`src/rtl/expr_rpn_sequencer_pkg.sv`:
```
// Shared definitions for the RPN sequencer: FSM state encodings, ALU op codes,
// default sizes and the signed-overflow rule used when EXPR_OVERFLOW_CHECK_EN is set.
package expr_rpn_sequencer_pkg;

    localparam int DEF_WIDTH = 16;
    localparam int DEF_DEPTH = 8;

    typedef enum logic [1:0] {
        FETCH = 2'd0,
        EXEC  = 2'd1,
        DONE  = 2'd2
    } state_t;

    localparam logic OP_ADD = 1'b0;
    localparam logic OP_SUB = 1'b1;

    // Add overflows on equal operand signs, sub on differing signs; both need a sign flip in the result.
    function automatic logic add_sub_overflow(input logic h, input logic a_msb,
                                              input logic b_msb, input logic r_msb);
        logic sign_cond;
        sign_cond = (h == OP_SUB) ? (a_msb != b_msb) : (a_msb == b_msb);
        return sign_cond && (r_msb != a_msb);
    endfunction

endpackage

```
`src/rtl/expr_stack.sv`:
```
// Operand stack: DEPTH x WIDTH register array with a depth counter,
// push / pop-two-push-one / clear controls and top / second-from-top read ports.
module expr_stack
    import expr_rpn_sequencer_pkg::*;
#(
    parameter int WIDTH = DEF_WIDTH,
    parameter int DEPTH = DEF_DEPTH,
    localparam int AW  = $clog2(DEPTH),
    localparam int CW  = AW + 1
) (
    input  logic             clk,
    input  logic             rst_n,
    input  logic             push,
    input  logic             pop2push1,
    input  logic             clear,
    input  logic [WIDTH-1:0] wr_data,
    output logic             full,
    output logic [CW-1:0]    count,
    output logic [WIDTH-1:0] top,
    output logic [WIDTH-1:0] second
);

    logic [WIDTH-1:0] mem [DEPTH];
    logic [AW-1:0]    top_idx;
    logic [AW-1:0]    sec_idx;

    // DEPTH is a power of two, so the low counter bits address the array directly.
    assign top_idx = AW'(count - CW'(1));
    assign sec_idx = AW'(count - CW'(2));
    assign full    = (count == CW'(DEPTH));
    assign top     = mem[top_idx];
    assign second  = mem[sec_idx];

    always_ff @(posedge clk or negedge rst_n) begin
        if (!rst_n) begin
            count <= '0;
            for (int i = 0; i < DEPTH; i++) begin
                mem[i] <= '0;
            end
        end else if (clear) begin
            count <= '0;
        end else if (push) begin
            mem[count[AW-1:0]] <= wr_data;
            count              <= count + CW'(1);
        end else if (pop2push1) begin
            mem[sec_idx] <= wr_data;
            count        <= count - CW'(1);
        end
    end

endmodule

```
`src/rtl/expr_rpn_sequencer.sv`:
```
// Reverse-Polish expression sequencer driving a combinational 16-bit ALU.
// Define EXPR_OVERFLOW_CHECK_EN to flag signed add/sub overflow as an expression error.
module expr_rpn_sequencer
    import expr_rpn_sequencer_pkg::*;
#(
    parameter int WIDTH = DEF_WIDTH,
    parameter int DEPTH = DEF_DEPTH
) (
    input  logic             clk,
    input  logic             rst_n,
    input  logic             tok_valid,
    output logic             tok_ready,
    input  logic             tok_is_op,
    input  logic [WIDTH-1:0] tok_data,
    input  logic             tok_last,
    output logic             alu_h,
    output logic [WIDTH-1:0] alu_a,
    output logic [WIDTH-1:0] alu_b,
    input  logic [WIDTH-1:0] alu_result,
    output logic             res_valid,
    input  logic             res_ready,
    output logic [WIDTH-1:0] res_data,
    output logic             res_error
);

    localparam int CW = $clog2(DEPTH) + 1;

    state_t           state_q, state_d;
    logic             err_q, err_d;
    logic             last_q, last_d;
    logic             alu_load;
    logic             st_push, st_pop, st_clear;
    logic             st_full;
    logic [CW-1:0]    st_count;
    logic [WIDTH-1:0] st_top, st_second;
    logic [WIDTH-1:0] st_wr_data;
    logic             tok_fire;

    // Handshakes: a transfer happens on a rising edge where valid and ready are both 1;
    // valid-side outputs hold steady until that edge.
    assign tok_ready  = rst_n && (state_q == FETCH);
    assign tok_fire   = tok_valid && tok_ready;
    assign res_valid  = (state_q == DONE);
    assign res_error  = res_valid && (err_q || (st_count != CW'(1)));
    assign res_data   = (res_valid && !res_error) ? st_top : '0;
    assign st_wr_data = (state_q == EXEC) ? alu_result : tok_data;

    expr_stack #(.WIDTH(WIDTH), .DEPTH(DEPTH)) u_stack (
        .clk       (clk),
        .rst_n     (rst_n),
        .push      (st_push),
        .pop2push1 (st_pop),
        .clear     (st_clear),
        .wr_data   (st_wr_data),
        .full      (st_full),
        .count     (st_count),
        .top       (st_top),
        .second    (st_second)
    );

    always_comb begin
        state_d  = state_q;
        err_d    = err_q;
        last_d   = last_q;
        alu_load = 1'b0;
        st_push  = 1'b0;
        st_pop   = 1'b0;
        st_clear = 1'b0;
        case (state_q)
            FETCH: begin
                if (tok_fire) begin
                    if (!tok_is_op) begin
                        if (!err_q) begin
                            if (st_full) err_d = 1'b1;
                            else         st_push = 1'b1;
                        end
                        if (tok_last) state_d = DONE;
                    end else if (err_q || (st_count < CW'(2))) begin
                        // Errored expressions still drain tokens up to tok_last.
                        err_d = 1'b1;
                        if (tok_last) state_d = DONE;
                    end else begin
                        alu_load = 1'b1;
                        last_d   = tok_last;
                        state_d  = EXEC;
                    end
                end
            end
            EXEC: begin
                st_pop = 1'b1;
`ifdef EXPR_OVERFLOW_CHECK_EN
                if (add_sub_overflow(alu_h, alu_a[WIDTH-1], alu_b[WIDTH-1], alu_result[WIDTH-1]))
                    err_d = 1'b1;
`endif
                state_d = last_q ? DONE : FETCH;
            end
            DONE: begin
                if (res_ready) begin
                    st_clear = 1'b1;
                    err_d    = 1'b0;
                    state_d  = FETCH;
                end
            end
            default: state_d = FETCH;
        endcase
    end

    always_ff @(posedge clk or negedge rst_n) begin
        if (!rst_n) begin
            state_q <= FETCH;
            err_q   <= 1'b0;
            last_q  <= 1'b0;
            alu_h   <= 1'b0;
            alu_a   <= '0;
            alu_b   <= '0;
        end else begin
            state_q <= state_d;
            err_q   <= err_d;
            last_q  <= last_d;
            if (alu_load) begin
                alu_h <= tok_data[0];
                alu_a <= st_second;
                alu_b <= st_top;
            end
        end
    end

endmodule

```
`config.mk`:
```
export PLATFORM = asap7
export DESIGN_NAME = expr_rpn_sequencer
export DESIGN_NICKNAME = d
export VERILOG_FILES = /design/src/rtl/expr_rpn_sequencer_pkg.sv /design/src/rtl/expr_stack.sv /design/src/rtl/expr_rpn_sequencer.sv
export SDC_FILE = /design/constraint.sdc
export NUM_CORES = 1
export LEC_CHECK = 0
export BUFFER_PORTS_ARGS = -buffer_cell BUFx2_ASAP7_75t_R
export CAP_MARGIN = 15
export CORE_ASPECT_RATIO = 1.25
export CORE_MARGIN = 2
export CORE_UTILIZATION = 50
export CORNER = TC
export DETAILED_ROUTE_END_ITERATION = 6
export PLACE_DENSITY = 0.7
export REMOVE_ABC_BUFFERS = 1
export SYNTH_ARGS = -nofsm -noshare
export SYNTH_HDL_FRONTEND = slang
export SYNTH_SLANG_ARGS = --single-unit
```
`constraint.sdc`:
```
# times in ps, capacitances in fF
create_clock -name clk -period 350 [get_ports clk]
set_input_delay 0 -clock clk [delete_from_list [all_inputs] [get_ports clk]]
set_output_delay 0 -clock clk [all_outputs]
set_load 10 [all_outputs]
```
### Word-level counts from Yosys, hierarchy flattened

Index checks and enable logic that the tools add are counted.
Widths: inputs -> output; s select.

| operators by class | value |
|---|---|
| add/sub/neg operators | 3 |
| multiply operators | 0 |
| divide/modulo/power cells | 0 |
| magnitude comparators | 6 |
| equality and inequality tests | 7 |
| shifts and indexed selects | 0 |
| multiplexer cells | 45 |
| bitwise logic cells | 5 |
| reduce and logical (&&, ||, !) cells | 17 |

Operators with widths:

| cell | count |
|---|---|
| $bwmux 128 | 2 |
| $mux 128 | 2 |
| $mux 16 | 8 |
| $bmux 16 s3 | 2 |
| $demux 16 s3 | 2 |
| $mux 1 | 18 |
| $ge 4x4->1 const B | 3 |
| $mux 2 | 6 |
| $mux 4 | 3 |
| $not 3->4 | 3 |
| $lt 4x1->1 const B | 2 |
| $reduce_and 4->1 | 2 |
| $logic_and 1x1->1 | 6 |
| $pmux 2 s3 | 1 |
| $add 4x1->4 const B | 1 |
| $eq 4x4->1 const B | 1 |
| $lt 4x2->1 const B | 1 |
| $ne 4x1->1 const B | 1 |
| $reduce_and 2->1 | 2 |
| $reduce_bool 2->1 | 2 |
| $sub 4x1->4 const B | 1 |
| $ne 3x2->1 const B | 1 |
| $reduce_bool 3->1 | 1 |
| $sub 3x2->3 const B | 1 |
| 9 further kinds | 11 |

| storage, ports and cells | value |
|---|---|
| register bits | 169 |
| bits in latches | 0 |
| RAM bits | 0 |
| bits in read-only memories | 0 |
| input port bits | 38 |
| logic and storage cells | 98 |
| memories kept | 0 |

### Logic depth before layout (Yosys ltp)

Gate-level depths: netlist (run 1).

| depth | value |
|---|---|
| depth after elaboration | 9 |
| mapped depth | 8 |
| depth with buffers taken out | 5 |

### By module

A second synthesis (run 1) with hierarchy kept.

| second synthesis, totals | value |
|---|---|
| cell total of the unflattened synthesis | 1226 |
| area, all modules | 168.049 µm² |

By module, submodules not included:

| module | instances | cells each | area each (µm²) | seq. area each (µm²) |
|---|---|---|---|---|
| expr_stack | 1 | 982 | 135.375 | 50.039 |
| expr_rpn_sequencer | 1 | 244 | 32.674 | 14.026 |

### Worst setup path before layout (run 1)

No wires, ideal clock.

| timing path | value |
|---|---|
| kind | reg-to-output |
| start point | register u_stack.count[1] |
| end point | output res_data[10] |
| arrival time | 298.9 ps |
| required time | 350.0 ps |
| setup slack | 51.1 ps |
| stages on the path, launching flop included | 8 |
| path through | DFFASRHQNx1 BUFx3 NAND2x1 XNOR2x2 BUFx2 OR3x1 OA21x2 AND2x2 |

| on the way | value |
|---|---|
| word-level cells in the longest chain between the ends | 6 |
| elaborated cells on any way between the ends | 11 |

Ends and longest elaborated chain:

| what | line | source |
|---|---|---|
| start: declaration | expr_stack.sv:18 | `output logic [CW-1:0] count,` |
| start signal: assignment | expr_stack.sv:44 | `count <= count + CW'(1);` |
| start signal: assignment | expr_stack.sv:47 | `count <= count - CW'(1);` |
| $sub 4x1->4 or $ne 4x1->1 (tied branches) | - |  |
| $not 3->4 (implied by the code) or $logic_or 1x1->1 (tied branches) | expr_stack.sv:31, expr_rpn_sequencer.sv:44 |  |
| $bmux 16 s3 or $logic_and 1x1->1 (tied branches) | expr_stack.sv:31, expr_rpn_sequencer.sv:44 |  |
| $mux 16 (implied by the code) or $logic_not 1->1 (tied branches) | expr_stack.sv:31, expr_rpn_sequencer.sv:45 |  |
| $mux 16 (implied by the code) or $logic_and 1x1->1 (tied branches) | expr_stack.sv:31, expr_rpn_sequencer.sv:45 |  |
| $mux 16 * | expr_rpn_sequencer.sv:45 | `assign res_data = (res_valid && !res_error) ? st_top : '0;` |
| end: declaration | expr_rpn_sequencer.sv:22 | `output logic [WIDTH-1:0] res_data,` |

Mark *: on every way between the ends. The rest lies on a longest branch, timed or not. The select of a mux whose other input is x is not followed.

### Final worst setup path (run 1)

| timing path | value |
|---|---|
| start point | register u_stack.count[1] |
| end point | output res_data[5] |

Same word-level chain as after synthesis.

==> metrics.yaml, run 1 <==
hold_slack_ps: 2.91
core-area_sq_um: 297
ios: 90
period_share: 1.07
power.density_nw_per_um2: 21400
die_w_um: 19.6
port_buffers: 89
fin_skew_ps: 5.44
vdd_drop_max_uv: 7650
vias: 12200
cts.sinks: 169
tns_ps: -303
ant_nets: 0
final-hold-violation-count: 0
synth_cells: 1108
critPathKind: "reg -> out"
relSlewSlack: 0.606
crit_fanout: 31
setup.worst_path.end: "res_data[5]"
maxSlewViolCount: 0
fin_crit_ps: 374
fp-row-count: 71
cp-start-kind: "flip-flop"
startpoint: "u_stack.count[1]"
place.gp.congestion: 0.573
viasPerCell: 7.48
post_drt_wl_per_cell_um: 2.39
reg2regPathDepth: 8
p_sw_w: 0.00161
r2r-end: "u_stack.mem[117]"
cts_made_buffers: 17
nets: 1510
endpoint_kind: "output pin"
overflow: 0
grt_usage: 0.100
p_int_w: 0.00235
layout-drive-gt1-share: 0.428
critPathRequiredTime_ps: 350
clock.fmax_ghz: 2.67
htreeDepth: 4
syn_area_per_cell_sq_um: 0.137
status: "complete, but fails checks"
sequentialPowerShare: 0.311
routed.top_layer: "M5"
grt_max_degree: 156
m3_wirelength_mm: 2.10
grt_pass1_wl_mm: 5.93
pwr-share-clk: 0.127
tightestPinTransition_ps: 126
synth_area_sq_um: 151
insertedDiodeCount: 0
cts_tree: "built"
cts_root_buf: "BUFx4"
fin_ws_ps: -24.2
clock_latency_ps: 86
rsz0062_at_grt: "yes"
swShare: 0.407
clk_path_buf_depth: 2
firstDrtPassIters: 4
rr_startpoint: "u_stack.count[0]"
wl_m2_mm: 1.28
cap_viol_max_count: 0
synth-seq-area-share: 0.423
r2r_slack_ps: 3
drc: 0
dieArea_sq_um: 459
yosys_register_bits: 169
p_leak_nw: 147
post-route-cell-area_sq_um: 186
setup_viol: 16
yosys_warnings: 1
clk_pin_slew_ps: 17
comb_power_share: 0.562
routed_wl_mm: 3.88
first_global_vias: 10900
wl_m4_um: 411
die_y_um: 23.5
cp.arrival_ps: 374
hold_path.class: "in -> reg"
start_util: 0.509
yosys.cell_types.count: 34
dpl.hpwl_mm: 2.43
place_area_sq_um: 168
syn2layout_area_growth_pct: 22.6
drt_iter0_drc: 299
violations: "setup timing"
cells by family (layout without fill, tap and decap cells):
family | count (synthesis) | in the layout | synth area share
xor gates and xnor gates | 4 | 4 | 0.00424
buffers and inverters | 202 | 411 | 0.0815
AOI/OAI and AO/OA | 416 | 416 | 0.304
and+or+nand+nor | 316 | 316 | 0.186
DFF | 169 | 169 | 0.423
other | 1 | 169 | 0.000289
metal layers:
layer / vias to the layer above / global-route usage
M4: 95 / 0.0197
M6: 0 / 0
M2: 6833 / 0.215
M3: 894 / 0.225
M7: - / 0
M1: 4344 / -
M5: 0 / 0.0232
power by group through the flow:
stage                     clock, W  combinational, W  sequential, W
final                     0.000505           0.00223        0.00123
after global routing      0.000523           0.00231        0.00125
after CTS                 0.000507           0.00220        0.00123
after detailed placement         0           0.00208        0.00124
after global placement           0           0.00207        0.00124
after floorplan                  0           0.00164        0.00128
placed cells by master, fill, tap and decap left out, types with 38 or more instances in the layout:
master,n
DFFASRHQNx1,169
AO21x1,63
BUFx3,38
BUFx2,185
OA211x2,79
TIEHIx1,169
OA21x2,170
INVx1,109
NAND2x1,180
AND2x2,42
AOI21x1,41
state kept, by name, summed over array words and instances, names as in the netlist:
| name | cells |
|---|---|
| alu_h | 1 |
| u_stack.mem | 128 |
| u_stack.count | 4 |
| state_q | 2 |
| alu_b | 16 |
| err_q | 1 |
| last_q | 1 |
| alu_a | 16 |
critical path: stages, from the launching register on:
cell and delay (ps):
DFFASRHQNx1 65, BUFx6f 30, BUFx16f 25, NAND2x1 14
OA211x2 38, OR3x1 30, OA21x2 20, AND2x2 21
BUFx6f 22
per-stage QoR:
stage	total power, W	util	worst slack [ps]	cells
3_5_place_dp	0.00333	0.564	19.6	1468
3_3_place_gp	0.00331	0.564	23.6	1468
4_1_cts	0.00394	0.620	-20.8	1619
6_report	0.00396	0.625	-24.2	1627
5_1_grt	0.00408	0.625	-34.9	1627
2_1_floorplan	0.00292	-	-801	1187
area by class of cell:
type	count	area [sq um]
Fill cell	1588	112
Multi-Input combinational cell	736	75.1
Sequential cell	169	64.1
Timing Repair Buffer	266	24.5
Tie cell	169	7.39
Inverter	113	5.02
Clock buffer	25	4.68
Tap cell	142	4.14
Clock inverter	7	0.642
timing repair:
item                                   in CTS  in global routing
setup endpoints to repair                  17                 35
cloned                                      2                  1
endpoints found under the hold margin     305                 55
pin swaps                                   6                  2
hold buffers                              109                  3
gates resized for setup                    73                  4
setup buffers                               8                  3
worst min-delay path by stage:
stage             startpoint                to  cells after the start
3_3_place_gp        tok_last            last_q                      2
2_1_floorplan          rst_n          alu_a[0]                      0
3_5_place_dp        tok_last            last_q                      2
5_1_grt         tok_data[13]  u_stack.mem[125]                      7
4_1_cts        alu_result[3]  u_stack.mem[115]                      7
6_report        tok_data[13]  u_stack.mem[125]                      7
Yosys cell counts:
library cell  count  area, sq um
INVx1           112         4.90
OA21x2          170         17.4
OR2x2             8        0.700
AND3x4            1        0.204
AO21x1           63         5.51
TIEHIx1           1       0.0437
NOR2x1           25         2.19
AOI22x1           1        0.146
AOI211x1          6         1.05
XOR2x2            1        0.160
OA222x2          20         3.50
AND5x2            1        0.292
AO221x1           5        0.729
AOI21x1          41         4.78
AND3x1           23         2.01
BUFx3            17         1.49
NAND2x1         182         15.9
XNOR2x2           3        0.481
BUFx2            62         4.52
AO32x1            3        0.350
AO211x2           1        0.233
DFFASRHQNx1     169         64.1
OA211x2          79         9.21
AND2x2           44         3.85
OR3x1            23         2.01
INVx2             1       0.0583
BUFx6f            7         1.02
OA33x2            2        0.292
OAI21x1          25         2.92
BUFx4f            3        0.350
AND4x1            6        0.612
AND5x1            1        0.117
AND4x2            1        0.117
NOR3x1            1        0.160
No activity file was read; power rests on OpenSTA's default activity.
==> inputs of run 2 (changes only) <==
--- a/config.mk
+++ b/config.mk
@@ -12,6 +12,7 @@
 export CORE_UTILIZATION = 50
 export CORNER = TC
 export DETAILED_ROUTE_END_ITERATION = 6
+export HOLD_SLACK_MARGIN = 5.0
 export PLACE_DENSITY = 0.7
 export REMOVE_ABC_BUFFERS = 1
 export SYNTH_ARGS = -nofsm -noshare
==> metrics.yaml, run 2 (synthesized netlist as in run 1, its figures left out) <==
status: "complete, but fails checks"
violations: "setup timing"
startpoint: "u_stack.count[1]"
maxSlewViolCount: 0  # unchanged
grt_usage: 0.101  # +0.000572
hold_path.class: "in -> reg"
min_from: "tok_data[10]"
comb_power_share: 0.563  # about the same
fillCellCount: 1577  # -0.69%
dpl.hpwl_mm: 2.43  # unchanged
drc: 0  # unchanged
critPathRequiredTime_ps: 350  # about the same
core-area_sq_um: 297  # unchanged
wl_m4_um: 411  # unchanged
routed.top_layer: "M5"
syn2layout_area_growth_pct: 23.6
cts_root_buf: "BUFx4"
final_cells: 1638  # +0.68%
largest-register: "u_stack.mem"
critPathKind: "reg -> out"
m3_wirelength_mm: 2.12  # +1.2%
tns_ps: -317  # -14.1 ps
relSlewSlack: 0.125  # -0.480
layout-drive-gt1-share: 0.434  # +0.00621
start_util: 0.509  # unchanged
whs_path_depth: 5  # -2
port_buffers: 89  # unchanged
ant_nets: 0  # unchanged
cts_made_buffers: 17  # unchanged
wl_m2_mm: 1.28  # +0.16%
p_leak_nw: 150  # +2.2%
insertedDiodeCount: 0  # unchanged
largest_reg_flops: 128  # unchanged
tightestPinTransition_ps: 280  # +154 ps
p_int_w: 0.00236  # +0.30%
dp_cells: 1468  # unchanged
final_common_cell: "BUFx2"
power.density_nw_per_um2: 21300  # -0.39%
cts.sinks: 169  # unchanged
fin_ws_ps: -23.9  # +0.300 ps
cap_viol_max_count: 0  # unchanged
cp-start-kind: "flip-flop"
ff_latch_area_sq_um: 64.1  # unchanged
sequentialPowerShare: 0.310  # about the same
vias: 12200  # +0.67%
reg2regPathDepth: 8  # unchanged
clock_latency_ps: 86  # about the same
drt_iter0_drc: 332  # +11%
first_global_vias: 11000  # +0.58%
clock.fmax_ghz: 2.67  # about the same
post_drt_wl_per_cell_um: 2.39  # +0.20%
firstDrtPassIters: 4  # unchanged
r2r_slack_ps: -0.9  # -4 ps
grt_max_degree: 117  # -25%
nets: 1521  # +0.73%
vdd_drop_max_uv: 8230  # +7.6%
overflow: 0  # unchanged
dieArea_sq_um: 459  # unchanged
p_sw_w: 0.00162  # +0.64%
viasPerCell: 7.48  # about the same
post-route-util: 0.630  # +0.00520
die_w_um: 19.6  # unchanged
holdPathEnd: "u_stack.mem[74]"
grt_pass1_wl_mm: 5.96  # +0.52%
fin_crit_ps: 374  # -0.300 ps
ios: 90  # unchanged
place.gp.congestion: 0.573  # unchanged
final-hold-violation-count: 0  # unchanged
clk_pin_slew_ps: 17  # about the same
cp.arrival_ps: 374  # about the same
fin_skew_ps: 5.73  # +0.292 ps
crit_fanout: 31  # unchanged
period_share: 1.07  # about the same
die_y_um: 23.5  # unchanged
htreeDepth: 4  # unchanged
final_cell_mix: "BUFx2, NAND2x1, OA21x2, DFFASRHQNx1, TIEHIx1"
fp-row-count: 71  # unchanged
r2r-end: "u_stack.mem[117]"
top_regs: "u_stack.mem (128), alu_a (16), alu_b (16)"
pwr-share-clk: 0.127  # about the same
cts_tree: "built"
rr_startpoint: "u_stack.count[0]"
multi_input_area_sq_um: 75.6  # +0.62%
swShare: 0.408  # +0.000831
rsz0062_at_grt: "yes"
endpoint_kind: "output pin"
setup_viol: 18  # +2
clk_path_buf_depth: 2  # unchanged
routed_wl_mm: 3.92  # +0.88%
==> run 2: cell count changes in the layout (fill, tap and decap cells not counted), sizes merged <==
cell / delta
BUF: +11
==> run 2: metal layers <==
metal  global-route usage  up-vias
M6                      0        0
M1                      -     4366
M5                 0.0230        0
M3                  0.226      867
M4                 0.0197       98
M7                      0        -
M2                  0.217     6917
==> run 2: worst max-delay path by stage <==
| stage | endpoint | slack, ps |
|---|---|---|
| CTS | res_data[5] | -21 |
| floorplan | u_stack.mem[64] | -801 |
| detailed placement | u_stack.mem[47] | 20 |
| finish | res_data[5] | -24 |
| global route | res_data[5] | -35 |
| global placement | u_stack.mem[36] | 24 |
==> run 2: per-stage QoR <==
step,area (sq um),hold WS (ps),total power (W),setup WS (ps)
after floorplan,151,-21.2,0.00292,-801
after global placement,168,27.1,0.00331,23.6
after detailed placement,168,29.1,0.00333,19.6
after CTS,185,5.97,0.00394,-20.8
after global routing,187,6.66,0.00410,-35.0
final,187,9.27,0.00398,-23.9
==> run 2: timing repair <==
action / CTS / global route
resized for setup: 73 / 19
endpoints found under the setup margin: 17 / 34
setup buffers: 8 / 3
endpoints found under the hold margin: 305 / 0
cloned: 2 / 1
hold buffers: 124 / 0
pin swaps: 6 / 7
==> run 2: final cells by class <==
type                    count  area share
clock buffers              25      0.0250
clock inverters             7     0.00343
inverters                 113      0.0268
multi-input cells         736       0.404
flip-flops and latches    169       0.342
well taps                 142      0.0221
tie cells                 169      0.0395
repair buffers            277       0.137
==> run 2: critical path: stages, from the launching register on <==
cell         delay (ps)
DFFASRHQNx1          65
BUFx6f               30
BUFx16f              26
NAND2x1              14
OA211x2              38
OR3x1                30
OA21x2               21
AND2x4               21
BUFx12f              19
==> run 2: power groups by stage <==
stage | logic [W] | registers [W] | clock network [W]
final | 0.00224 | 0.00123 | 0.000505
after global routing | 0.00233 | 0.00125 | 0.000523
after CTS | 0.00220 | 0.00123 | 0.000507
after detailed placement | 0.00208 | 0.00124 | 0
after global placement | 0.00207 | 0.00124 | 0
after floorplan | 0.00164 | 0.00128 | 0
